===== config.mk =====
export PLATFORM = ihp-sg13g2
export DESIGN_NAME = time_counter_flat
export DESIGN_NICKNAME = d
export VERILOG_FILES = /design/src/rtl/time_counter_if.sv /design/src/rtl/time_counter.sv /design/src/flat_wrapper.sv
export SDC_FILE = /design/constraint.sdc
export NUM_CORES = 1
export LEC_CHECK = 0
export BUFFER_PORTS_ARGS = -buffer_cell sg13g2_buf_2
export CAP_MARGIN = 5
export CORE_ASPECT_RATIO = 0.8
export CORE_MARGIN = 20
export CORE_UTILIZATION = 50
export CTS_CLUSTER_SIZE = 5
export DETAILED_ROUTE_END_ITERATION = 16
export HOLD_SLACK_MARGIN = 0.08
export PLACE_DENSITY = 0.71
export SLEW_MARGIN = 10
export SYNTH_ARGS = -nofsm -noshare
export SYNTH_HDL_FRONTEND = slang
export SYNTH_SLANG_ARGS = --single-unit
export TNS_END_PERCENT = 30

===== constraint.sdc =====
create_clock -name clk -period 2.6 [get_ports clk]
set_input_delay 0.65 -clock clk [delete_from_list [all_inputs] [get_ports clk]]
set_output_delay 0.65 -clock clk [all_outputs]
set_load 0.02 [all_outputs]

===== src/rtl/time_counter_if.sv =====
// Control inputs and BCD time outputs of the timekeeping stage.
// The master side drives mode/edit controls; the slave side (the counter) drives sec_tick and digits.
interface time_counter_if;
    logic       set_mode;
    logic [1:0] field_sel;
    logic       inc;
    logic       sec_tick;
    logic [3:0] hour1;
    logic [3:0] hour0;
    logic [3:0] minute1;
    logic [3:0] minute0;
    logic [3:0] second1;
    logic [3:0] second0;

    modport master (
        output set_mode, field_sel, inc,
        input  sec_tick, hour1, hour0, minute1, minute0, second1, second0
    );

    modport slave (
        input  set_mode, field_sel, inc,
        output sec_tick, hour1, hour0, minute1, minute0, second1, second0
    );
endinterface


===== src/rtl/time_counter.sv =====
// 1 Hz prescaler plus HH:MM:SS BCD counter with a freeze-and-edit SET mode.
// Latency: all outputs registered, one edge from tick/inc to new digits; no backpressure.
module time_counter #(
    parameter int TICK_DIV = 25_000_000,
    parameter int CNT_W    = 25
) (
    input  logic          clk,
    input  logic          rst_n,
    time_counter_if.slave bus
);

    typedef enum logic {ST_RUN, ST_SET} state_e;

    localparam logic [CNT_W-1:0] PRESC_LAST = CNT_W'(TICK_DIV - 1);

    state_e           state_q, state_d;
    logic [CNT_W-1:0] presc_q, presc_d;
    logic             tick_q, tick_d;
    logic [3:0]       h1_q, h0_q, m1_q, m0_q, s1_q, s0_q;
    logic [3:0]       h1_d, h0_d, m1_d, m0_d, s1_d, s0_d;
    logic [8:0]       sec_n, min_n;
    logic [7:0]       hr_n;

    // Returns {carry, tens, units}; an out-of-range field restarts at 00 without carry.
    function automatic logic [8:0] inc_ms(input logic [3:0] t, input logic [3:0] u);
        if (t > 4'd5 || u > 4'd9) return 9'd0;
        if (u != 4'd9)            return {1'b0, t, u + 4'd1};
        if (t != 4'd5)            return {1'b0, t + 4'd1, 4'd0};
        return {1'b1, 8'd0};
    endfunction

    function automatic logic [7:0] inc_hr(input logic [3:0] t, input logic [3:0] u);
        logic legal;
        legal = (t < 4'd2 && u <= 4'd9) || (t == 4'd2 && u <= 4'd3);
        if (!legal || (t == 4'd2 && u == 4'd3)) return 8'h00;
        if (u == 4'd9)                           return {t + 4'd1, 4'd0};
        return {t, u + 4'd1};
    endfunction

    assign sec_n = inc_ms(s1_q, s0_q);
    assign min_n = inc_ms(m1_q, m0_q);
    assign hr_n  = inc_hr(h1_q, h0_q);

    always_ff @(posedge clk or negedge rst_n) begin
        if (!rst_n) begin
            state_q <= ST_RUN;
            presc_q <= '0;
            tick_q  <= 1'b0;
            h1_q    <= 4'd0;
            h0_q    <= 4'd0;
            m1_q    <= 4'd0;
            m0_q    <= 4'd0;
            s1_q    <= 4'd0;
            s0_q    <= 4'd0;
        end else begin
            state_q <= state_d;
            presc_q <= presc_d;
            tick_q  <= tick_d;
            h1_q    <= h1_d;
            h0_q    <= h0_d;
            m1_q    <= m1_d;
            m0_q    <= m0_d;
            s1_q    <= s1_d;
            s0_q    <= s0_d;
        end
    end

    always_comb begin
        state_d = bus.set_mode ? ST_SET : ST_RUN;
        presc_d = presc_q;
        tick_d  = 1'b0;
        h1_d    = h1_q;
        h0_d    = h0_q;
        m1_d    = m1_q;
        m0_d    = m0_q;
        s1_d    = s1_q;
        s0_d    = s0_q;

        // set_mode is looked at directly so that entering SET beats a pending tick.
        if (bus.set_mode) begin
            presc_d = '0;
            if (state_q == ST_SET && bus.inc) begin
                case (bus.field_sel)
                    2'd0:    {s1_d, s0_d} = sec_n[7:0];
                    2'd1:    {m1_d, m0_d} = min_n[7:0];
                    2'd2:    {h1_d, h0_d} = hr_n;
                    default: ;
                endcase
            end
        end else if (presc_q == PRESC_LAST) begin
            presc_d      = '0;
            tick_d       = 1'b1;
            {s1_d, s0_d} = sec_n[7:0];
            if (sec_n[8]) begin
                {m1_d, m0_d} = min_n[7:0];
                if (min_n[8]) begin
                    {h1_d, h0_d} = hr_n;
                end
            end
        end else begin
            presc_d = presc_q + CNT_W'(1);
        end
    end

    assign bus.sec_tick = tick_q;
    assign bus.hour1    = h1_q;
    assign bus.hour0    = h0_q;
    assign bus.minute1  = m1_q;
    assign bus.minute0  = m0_q;
    assign bus.second1  = s1_q;
    assign bus.second0  = s0_q;

endmodule


===== src/flat_wrapper.sv =====
// flat-port wrapper written by rule: the top's interface ports become plain ports
module time_counter_flat 
#(
    parameter int TICK_DIV = 25_000_000,
    parameter int CNT_W    = 25
)
  (clk, rst_n, bus_set_mode, bus_field_sel, bus_inc, bus_sec_tick, bus_hour1, bus_hour0, bus_minute1, bus_minute0, bus_second1, bus_second0);
  time_counter_if bus_i ();
  input  logic clk;
  input  logic rst_n;
  input wire logic [$bits(bus_i.set_mode)-1:0] bus_set_mode;
  input wire logic [$bits(bus_i.field_sel)-1:0] bus_field_sel;
  input wire logic [$bits(bus_i.inc)-1:0] bus_inc;
  output wire logic [$bits(bus_i.sec_tick)-1:0] bus_sec_tick;
  output wire logic [$bits(bus_i.hour1)-1:0] bus_hour1;
  output wire logic [$bits(bus_i.hour0)-1:0] bus_hour0;
  output wire logic [$bits(bus_i.minute1)-1:0] bus_minute1;
  output wire logic [$bits(bus_i.minute0)-1:0] bus_minute0;
  output wire logic [$bits(bus_i.second1)-1:0] bus_second1;
  output wire logic [$bits(bus_i.second0)-1:0] bus_second0;
  assign bus_i.set_mode = bus_set_mode;
  assign bus_i.field_sel = bus_field_sel;
  assign bus_i.inc = bus_inc;
  assign bus_sec_tick = bus_i.sec_tick;
  assign bus_hour1 = bus_i.hour1;
  assign bus_hour0 = bus_i.hour0;
  assign bus_minute1 = bus_i.minute1;
  assign bus_minute0 = bus_i.minute0;
  assign bus_second1 = bus_i.second1;
  assign bus_second0 = bus_i.second0;
  time_counter #(.TICK_DIV(TICK_DIV), .CNT_W(CNT_W)) u_core (.clk(clk), .rst_n(rst_n), .bus(bus_i));
endmodule

## Yosys cells after proc, flatten, opt, wreduce, memory -nomap -nowiden

Index checks and enable logic that the tools add are counted.

| storage, ports and cells | value |
|---|---|
| logic and storage cells | 119 |
| bits of input ports | 6 |
| register bits | 51 |

| cells by class | value |
|---|---|
| multiplexer cells | 66 |
| reductions and logical operators | 16 |
| equality and inequality tests | 14 |
| add/sub/neg operators | 7 |
| order comparisons | 7 |

Operators by type and width:

| operator | count |
|---|---|
| 2-to-1 mux 4 bit | 30 |
| 2-to-1 mux 9 bit | 12 |
| 2-to-1 mux 25 bit | 2 |
| 2-to-1 mux 8 bit | 4 |
| adder 25 x 1 -> 25 bit (second input constant) | 1 |
| == test 25 bit (second input constant) | 1 |
| adder 4 x 1 -> 4 bit (second input constant) | 6 |
| 2-to-1 mux 1 bit | 18 |
| == test 4 x 2 -> 1 bit (second input constant) | 2 |
| > comparator 4 x 3 -> 1 bit (second input constant) | 2 |
| > comparator 4 bit (second input constant) | 2 |
| inequality test 2 x 1 -> 1 bit (second input constant) | 4 |
| inequality test 4 x 3 -> 1 bit (second input constant) | 2 |
| inequality test 4 bit (second input constant) | 2 |
| nonzero test 2 bit | 3 |
| AND reduction 5 bit | 1 |
| == test 4 bit (second input constant) | 1 |
| less-or-equal comparator 4 x 2 -> 1 bit (second input constant) | 1 |
| less-or-equal comparator 4 bit (second input constant) | 1 |
| logical AND 1 bit | 4 |
| logical OR 1 bit | 4 |
| < comparator 4 x 2 -> 1 bit (second input constant) | 1 |
| AND reduction 4 bit | 1 |
| AND reduction 3 bit | 1 |
| 4 further kinds | 4 |

## Logic depth before layout (Yosys ltp)

Gate-level depths: netlist of run 1.

| depth | value |
|---|---|
| word-level depth | 13 |
| mapped depth | 7 |
| mapped depth without buffers | 5 |

## Worst setup path before layout of run 1

Ideal clock, no wire load.

| timing path | value |
|---|---|
| path kind | input-to-reg |
| start | input port bus_set_mode |
| end | register u_core.h0_q[0] (netlist: u_core.bus.hour0[0]) |
| path buffers | 1 |
| stages on the path | 5 |
| slack | 1129 ps |
| required time | 2480 ps |
| library setup time | 120 ps |
| arrival | 1351 ps |
| cells stage by stage | buf_1 nor3_1 and4_1 a21oi_2 mux2_1 |

| between the ends | value |
|---|---|
| cells in the longest elaborated chain, start to end | 2 |

RTL lines:

| element | line | source |
|---|---|---|
| from (decl) | flat_wrapper.sv:11 | `input wire logic [$bits(bus_i.set_mode)-1:0] bus_set_mode;` |
| inequality test 2 x 1 -> 1 bit (no source line) or nonzero test 2 bit (tied branches) | - |  |
| AND reduction 5 bit (no source line) | - |  |
| to (signal assigned) | time_counter.sv:50 | `h0_q <= 4'd0;` |
| to (signal assigned) | time_counter.sv:60 | `h0_q <= h0_d;` |
| to (decl) | time_counter.sv:19 | `logic [3:0] h1_q, h0_q, m1_q, m0_q, s1_q, s0_q;` |

Parallel ways exist; a longest one is shown, timed or not.
A chain may end at the register's enable or synchronous reset.

## Final worst setup path of run 1

| timing path | value |
|---|---|
| start | register u_core.presc_q[11] |
| end | register u_core.m1_q[0] (netlist: u_core.bus.minute1[0]) |

| between the ends | value |
|---|---|
| cells in the longest elaborated chain, start to end | 3 |

RTL lines:

| element | line | source |
|---|---|---|
| from (decl) | time_counter.sv:17 | `logic [CNT_W-1:0] presc_q, presc_d;` |
| from (signal assigned) | time_counter.sv:57 | `presc_q <= presc_d;` |
| == test 25 bit | time_counter.sv:90 | `end else if (presc_q == PRESC_LAST) begin` |
| nonzero test 2 bit (no source line) | - |  |
| AND reduction 4 bit (no source line) | - |  |
| to (signal assigned) | time_counter.sv:61 | `m1_q <= m1_d;` |
| to (decl) | time_counter.sv:19 |  |

Every way passes these cells.

==> results.cfg, run 1 <==
[outcome]
status = finished clean

[setup_path]
crit_family = simple AND/OR/NAND/NOR gates
end_kind = flip-flop
cp.arrival_ns = 1.76
critPathRequiredTime_ns = 2.72
startpoint_type = flip-flop
slowest_delay_ns = 0.31
timing.critical_path.mode_cell = and4_1
worst-path-buf-inv = 1
path_cells = and4_1, and4_1, nand4_1, buf_1, a221oi_1, mux2_1
crit_path_top_delay_cell = nand4_1
path_max_fanout = 7
path_class = flip-flop to flip-flop

[route]
drc_errors = 0
viasPerCell = 6.721
dr_wl_metal3_microns = 4418
drt-wirelength-per-cell_microns = 23.88
wl_metal2_microns = 4296
wl_metal4_microns = 289
totalWireLength_microns = 9004
vias = 2534
drt_iter0_markers = 116
ant_nets = 0
first_pass_iters = 4

[final_layout]
area_growth_pct = 7.934
drive_above_1_share = 0.1114
post-route-util = 0.5663
diodes = 0
finalNetCount = 384
final_cell_mix = 47 x dfrbpq_1, 41 x nor2_1, 26 x buf_2
final_common_cell = dfrbpq_1
fin_area_sq_um = 5554

[clock_network]
clockBufferDepth = 2
cts_num_sinks = 47
cts_max_level = 3
cts_resized = 0
path_clk_slew_ns = 0.05
clk_latency_ns = 0.24
cts_root_buffer = buf_4
cts_buffers = 9
postCtsSetupBuffers = 0
holdBufCountCts = 0
cts_tree = built

[worst_hold_path]
hp-class = flip-flop to flip-flop

[power_and_ir_drop]
irDropWorstVdd_uv = 3179
seq_power_share = 0.670
switching_power_uw = 344.5
power_frac_clock = 0.182
internal_power_uw = 1245
pwr-share-comb = 0.148
switching_share = 0.2168
pwr_density_cell_nw_per_um2 = 286.2
power.leakage_uw = 0.2861

[floorplan]
die_h_microns = 130.7
core_sq_um = 9807
ioPinCount = 31
fp.dieW_microns = 153.4
initial_core_util = 0.5247
rows = 23
taps = 0
dieArea_sq_um = 20060

[logic_synthesis]
synth_compound_area_frac = 0.1086
synthXorXnorAreaFrac = 0.06206
syn_area_per_cell_sq_um = 15.50
synthTopCellsByArea = dfrbpq_1 45%, nor2_1 5.8%, o21ai_1 4.1%, nand3_1 3.9%, xor2_1 3.4%
synth_top_area_cell = dfrbpq_1
yosys_most_used_dff = dfrbpq_1
synth.yosys.seq_area_share = 0.4475
synth.area.mux_share = 0.01763
yosys.area_share.simple = 0.3202
synth_comb_area_leader = simple AND/OR/NAND/NOR gates
ys_types = 35
ys_warn_count = 1
syn-instance-count = 332
synth_top_area_frac = 0.4475
ys_seq_elements = 47
syn_area_sq_um = 5146

[timing]
finalHoldViolCount = 0
final.setup.tns_ns = 0
skew_ns = 0.006478
setup_viol = 0
tightest_slew_ns = 0.3340
slew_headroom = 0.8668
finalCritPeriodShare = 0.6297
max_freq_mhz = 610.8
fin_crit_ns = 1.637
rsz0062_at_grt = no
slew_violations = 0
drv_fanout = 0

[run]
max_cap_violations = 0

[global_route]
gr-usage-all-layers = 0.06299
antenna_found_initial = 0
grt_pass1_vias = 2504
grt-ovfl-total = 0
grt_max_degree = 9
grt_first_pass_wirelength_microns = 14810

[place]
place_congestion = 0.5021
port_buffers = 26
dpl.hpwl_microns = 6860
dpl-instance-area_sq_um = 5418
## metrics by stage
step | hold WS [ns] | worst slack (ns) | cells | total power (uW)
after floorplan | 0.2809 | 1.129 | 335 | 1226
after global placement | 0.3029 | 0.8302 | 367 | 1311
after detailed placement | 0.3041 | 0.7521 | 367 | 1314
after CTS | 0.3177 | 0.9817 | 377 | 1599
after global routing | 0.3358 | 0.8088 | 377 | 1656
final | 0.3137 | 0.9629 | 377 | 1589
## routing by layer
layer / GRT usage / vias to the layer above / share of wire
Metal5: 0 / - / 0
Metal4: 0 / 0 / 0.032
Metal3: 0.1099 / 62 / 0.49
Metal2: 0.1460 / 1154 / 0.48
Metal1: - / 1318 / -
## kinds of logic (layout without fill, tap and decap cells)
logic type,after synthesis,after routing
simple gates,174,174
compound gates,53,53
flops,47,47
buf+inv,30,72
xor+xnor,22,22
mux,5,5
other cells,1,4
## synth_stat cells, types with 3 or more instances
| cell type | number |
|---|---|
| dfrbpq_1 | 47 |
| nor2_1 | 41 |
| nand2_1 | 23 |
| o21ai_1 | 23 |
| nand3_1 | 22 |
| nor3_1 | 16 |
| inv_1 | 15 |
| nand4_1 | 14 |
| xor2_1 | 12 |
| and2_1 | 10 |
| buf_1 | 10 |
| xnor2_1 | 10 |
| a21oi_1 | 9 |
| nor4_1 | 9 |
| and4_1 | 8 |
| a221oi_1 | 7 |
| a22oi_1 | 7 |
| a21o_1 | 6 |
| and3_1 | 6 |
| mux2_1 | 5 |
| nand2b_1 | 5 |
| nand3b_1 | 5 |
| or2_1 | 4 |
| buf_2 | 3 |
| or4_1 | 3 |
## flip-flops by register name, summed over array words and instances, names as in the netlist, 2 cells and up
name,count
u_core.bus.minute0,4
u_core.presc_q,25
u_core.bus.second0,4
u_core.bus.hour1,2
u_core.bus.hour0,4
u_core.bus.minute1,3
u_core.bus.second1,3
## final cells by class
cell class	count	area, sq um
Clock buffer	9	130.6
Clock inverter	1	5.443
Fill cell	552	4253
Inverter	15	81.65
Multi-Input combinational cell	254	2616
Sequential cell	47	2302
Tie cell	4	29.03
Timing Repair Buffer	47	388.3
## final timing paths
check                              startpoint                    end  slack (ns)  cells past startpoint
min reg2reg                 u_core.presc_q[0]      u_core.presc_q[0]        0.31                      1
max reg2reg                u_core.presc_q[11]  u_core.bus.minute1[0]        0.96                      6
max in group asynchronous               rst_n    u_core.bus.sec_tick        1.33                      4
max                        u_core.presc_q[11]  u_core.bus.minute1[0]        0.96                      6
min                         u_core.presc_q[0]      u_core.presc_q[0]        0.31                      1
min in group asynchronous               rst_n  u_core.bus.second1[0]        0.63                      1
## power groups by stage
stage               Combinational, uW  Sequential [uW]  Clock (uW)
floorplan                         130             1100           0
global placement                  234             1080           0
detailed placement                236             1080           0
CTS                               237             1070         297
global route                      262             1070         324
finish                            236             1060         289
(Power assumes the default switching activity.)
==> inputs of run 2 (changes only) <==
==> constraint.sdc (replaced) <==
create_clock -name clk -period 1.7 [get_ports clk]
set_input_delay 0.425 -clock clk [delete_from_list [all_inputs] [get_ports clk]]
set_output_delay 0.425 -clock clk [all_outputs]
set_load 0.02 [all_outputs]
==> results.cfg, run 2 (synthesized netlist as in run 1, its figures left out) <==
[timing]
rsz0062_at_grt = no
finalHoldViolCount = 0
drv_fanout = 0
slew_headroom = 0.8573
max_freq_mhz = 683.4
skew_ns = 0.006922
final.setup.tns_ns = 0
finalCritPeriodShare = 0.8608
setup_slack_ns = 0.2367
setup_viol = 0
fin_crit_ns = 1.463
slew_violations = 0
tightest_slew_ns = 0.3578

[global_route]
antenna_found_initial = 0
grt_max_degree = 9
gr-usage-all-layers = 0.06210
grt_first_pass_wirelength_microns = 14770
grt-ovfl-total = 0
grt_pass1_vias = 2577

[outcome]
status = finished clean

[final_layout]
area_growth_pct = 8.498
regMostFlops = u_core.presc_q
final_common_cell = dfrbpq_1
diodes = 0
largest_register_ffs = 25
drive_above_1_share = 0.1132
final_cell_mix = 47 x dfrbpq_1, 41 x nor2_1, 26 x buf_2
finalNetCount = 387

[power_and_ir_drop]
power.leakage_uw = 0.2878
power_frac_clock = 0.178
switching_share = 0.2156
pwr_density_cell_nw_per_um2 = 435.0
total_power_uw = 2429
seq_power_share = 0.672
internal_power_uw = 1905
switching_power_uw = 523.6
pwr-share-comb = 0.151
irDropWorstVdd_uv = 4162

[setup_path]
path_max_fanout = 7
end_kind = flip-flop
startpoint_type = flip-flop
path_cells = and4_1, nand4_1, nor4_2, o21ai_1, a21o_1
worst-path-buf-inv = 0
critPathRequiredTime_ns = 1.82
path_class = flip-flop to flip-flop
crit_family = simple AND/OR/NAND/NOR gates
crit_path_top_delay_cell = nor4_2
slowest_delay_ns = 0.36
cp.arrival_ns = 1.59

[clock_network]
cts_max_level = 3
cts_buffers = 9
cts_tree = built
cts_resized = 0
clk_latency_ns = 0.24
cts_root_buffer = buf_4
postCtsSetupBuffers = 0
path_clk_slew_ns = 0.05
clockBufferDepth = 2
cts_num_sinks = 47
holdBufCountCts = 0

[floorplan]
dieArea_sq_um = 20060
core_sq_um = 9807
taps = 0
rows = 23
initial_core_util = 0.5247
fp.dieW_microns = 153.4
ioPinCount = 31
die_h_microns = 130.7

[run]
max_cap_violations = 0

[route]
viasPerCell = 6.732
ant_nets = 0
vias = 2558
drc_errors = 0
drt_iter0_markers = 107
first_pass_iters = 4
drt-wirelength-per-cell_microns = 24.04
totalWireLength_microns = 9137

[place]
place_congestion = 0.4953
port_buffers = 26
dpl.hpwl_microns = 7010
dp_slack_ns = 0.2457

[worst_hold_path]
hp-class = input pin to flip-flop
[run 2: metal layers]
metal   up-vias  GRT usage  share of wire  wire length [microns]
Metal3       38     0.1132           0.50                   4525
Metal4        0          0          0.015                    136
Metal2     1205     0.1376           0.49                   4475
Metal5        -          0              0                      0
Metal1     1315          -              -                      -
[run 2: worst register-to-register path, delay by kind of cell (launching register included)]
kind | cells | stage delay (ns)
flip-flops | 1 | 0.23
AND/OR/NAND/NOR | 3 | 0.86
AO/OA/AOI/OAI | 2 | 0.27
[run 2: cell type report]
cell class	count	area, sq um
inverter	15	81.65
clock buffer	9	130.6
sequential	47	2302
fill	536	4224
timing repair buffer	50	417.3
multi-input combinational	254	2616
clock inverter	1	5.443
tie	4	29.03
[run 2: path summary, 6_finish.rpt]
kind	endpoint	depth (start not counted)	slack, ns	from
worst max register to register	u_core.bus.second0[3]	5	0.24	u_core.presc_q[11]
worst min register to register	u_core.presc_q[0]	1	0.32	u_core.presc_q[0]
worst min-delay path	u_core.state_q	1	0.31	bus_set_mode
min in group asynchronous	u_core.bus.second1[1]	1	0.40	rst_n
worst max-delay path	u_core.bus.second0[3]	5	0.24	u_core.presc_q[11]
max in group asynchronous	u_core.presc_q[18]	3	0.87	rst_n
[run 2: metrics by stage]
stage	instance area [sq um]	hold slack [ns]	instances	util
after floorplan	5167	0.2809	335	-
after global placement	5447	0.3016	370	0.5554
after detailed placement	5447	0.3079	370	0.5554
after CTS	5583	0.2960	380	0.5693
after global routing	5583	0.2788	380	0.5693
final	5583	0.3051	380	0.5693
[run 2: power groups by stage]
| stage | clock network, uW | logic (uW) | registers (uW) |
|---|---|---|---|
| global route | 487 | 397 | 1640 |
| floorplan | 0 | 199 | 1680 |
| global placement | 0 | 358 | 1650 |
| detailed placement | 0 | 363 | 1650 |
| CTS | 443 | 365 | 1630 |
| finish | 432 | 366 | 1630 |
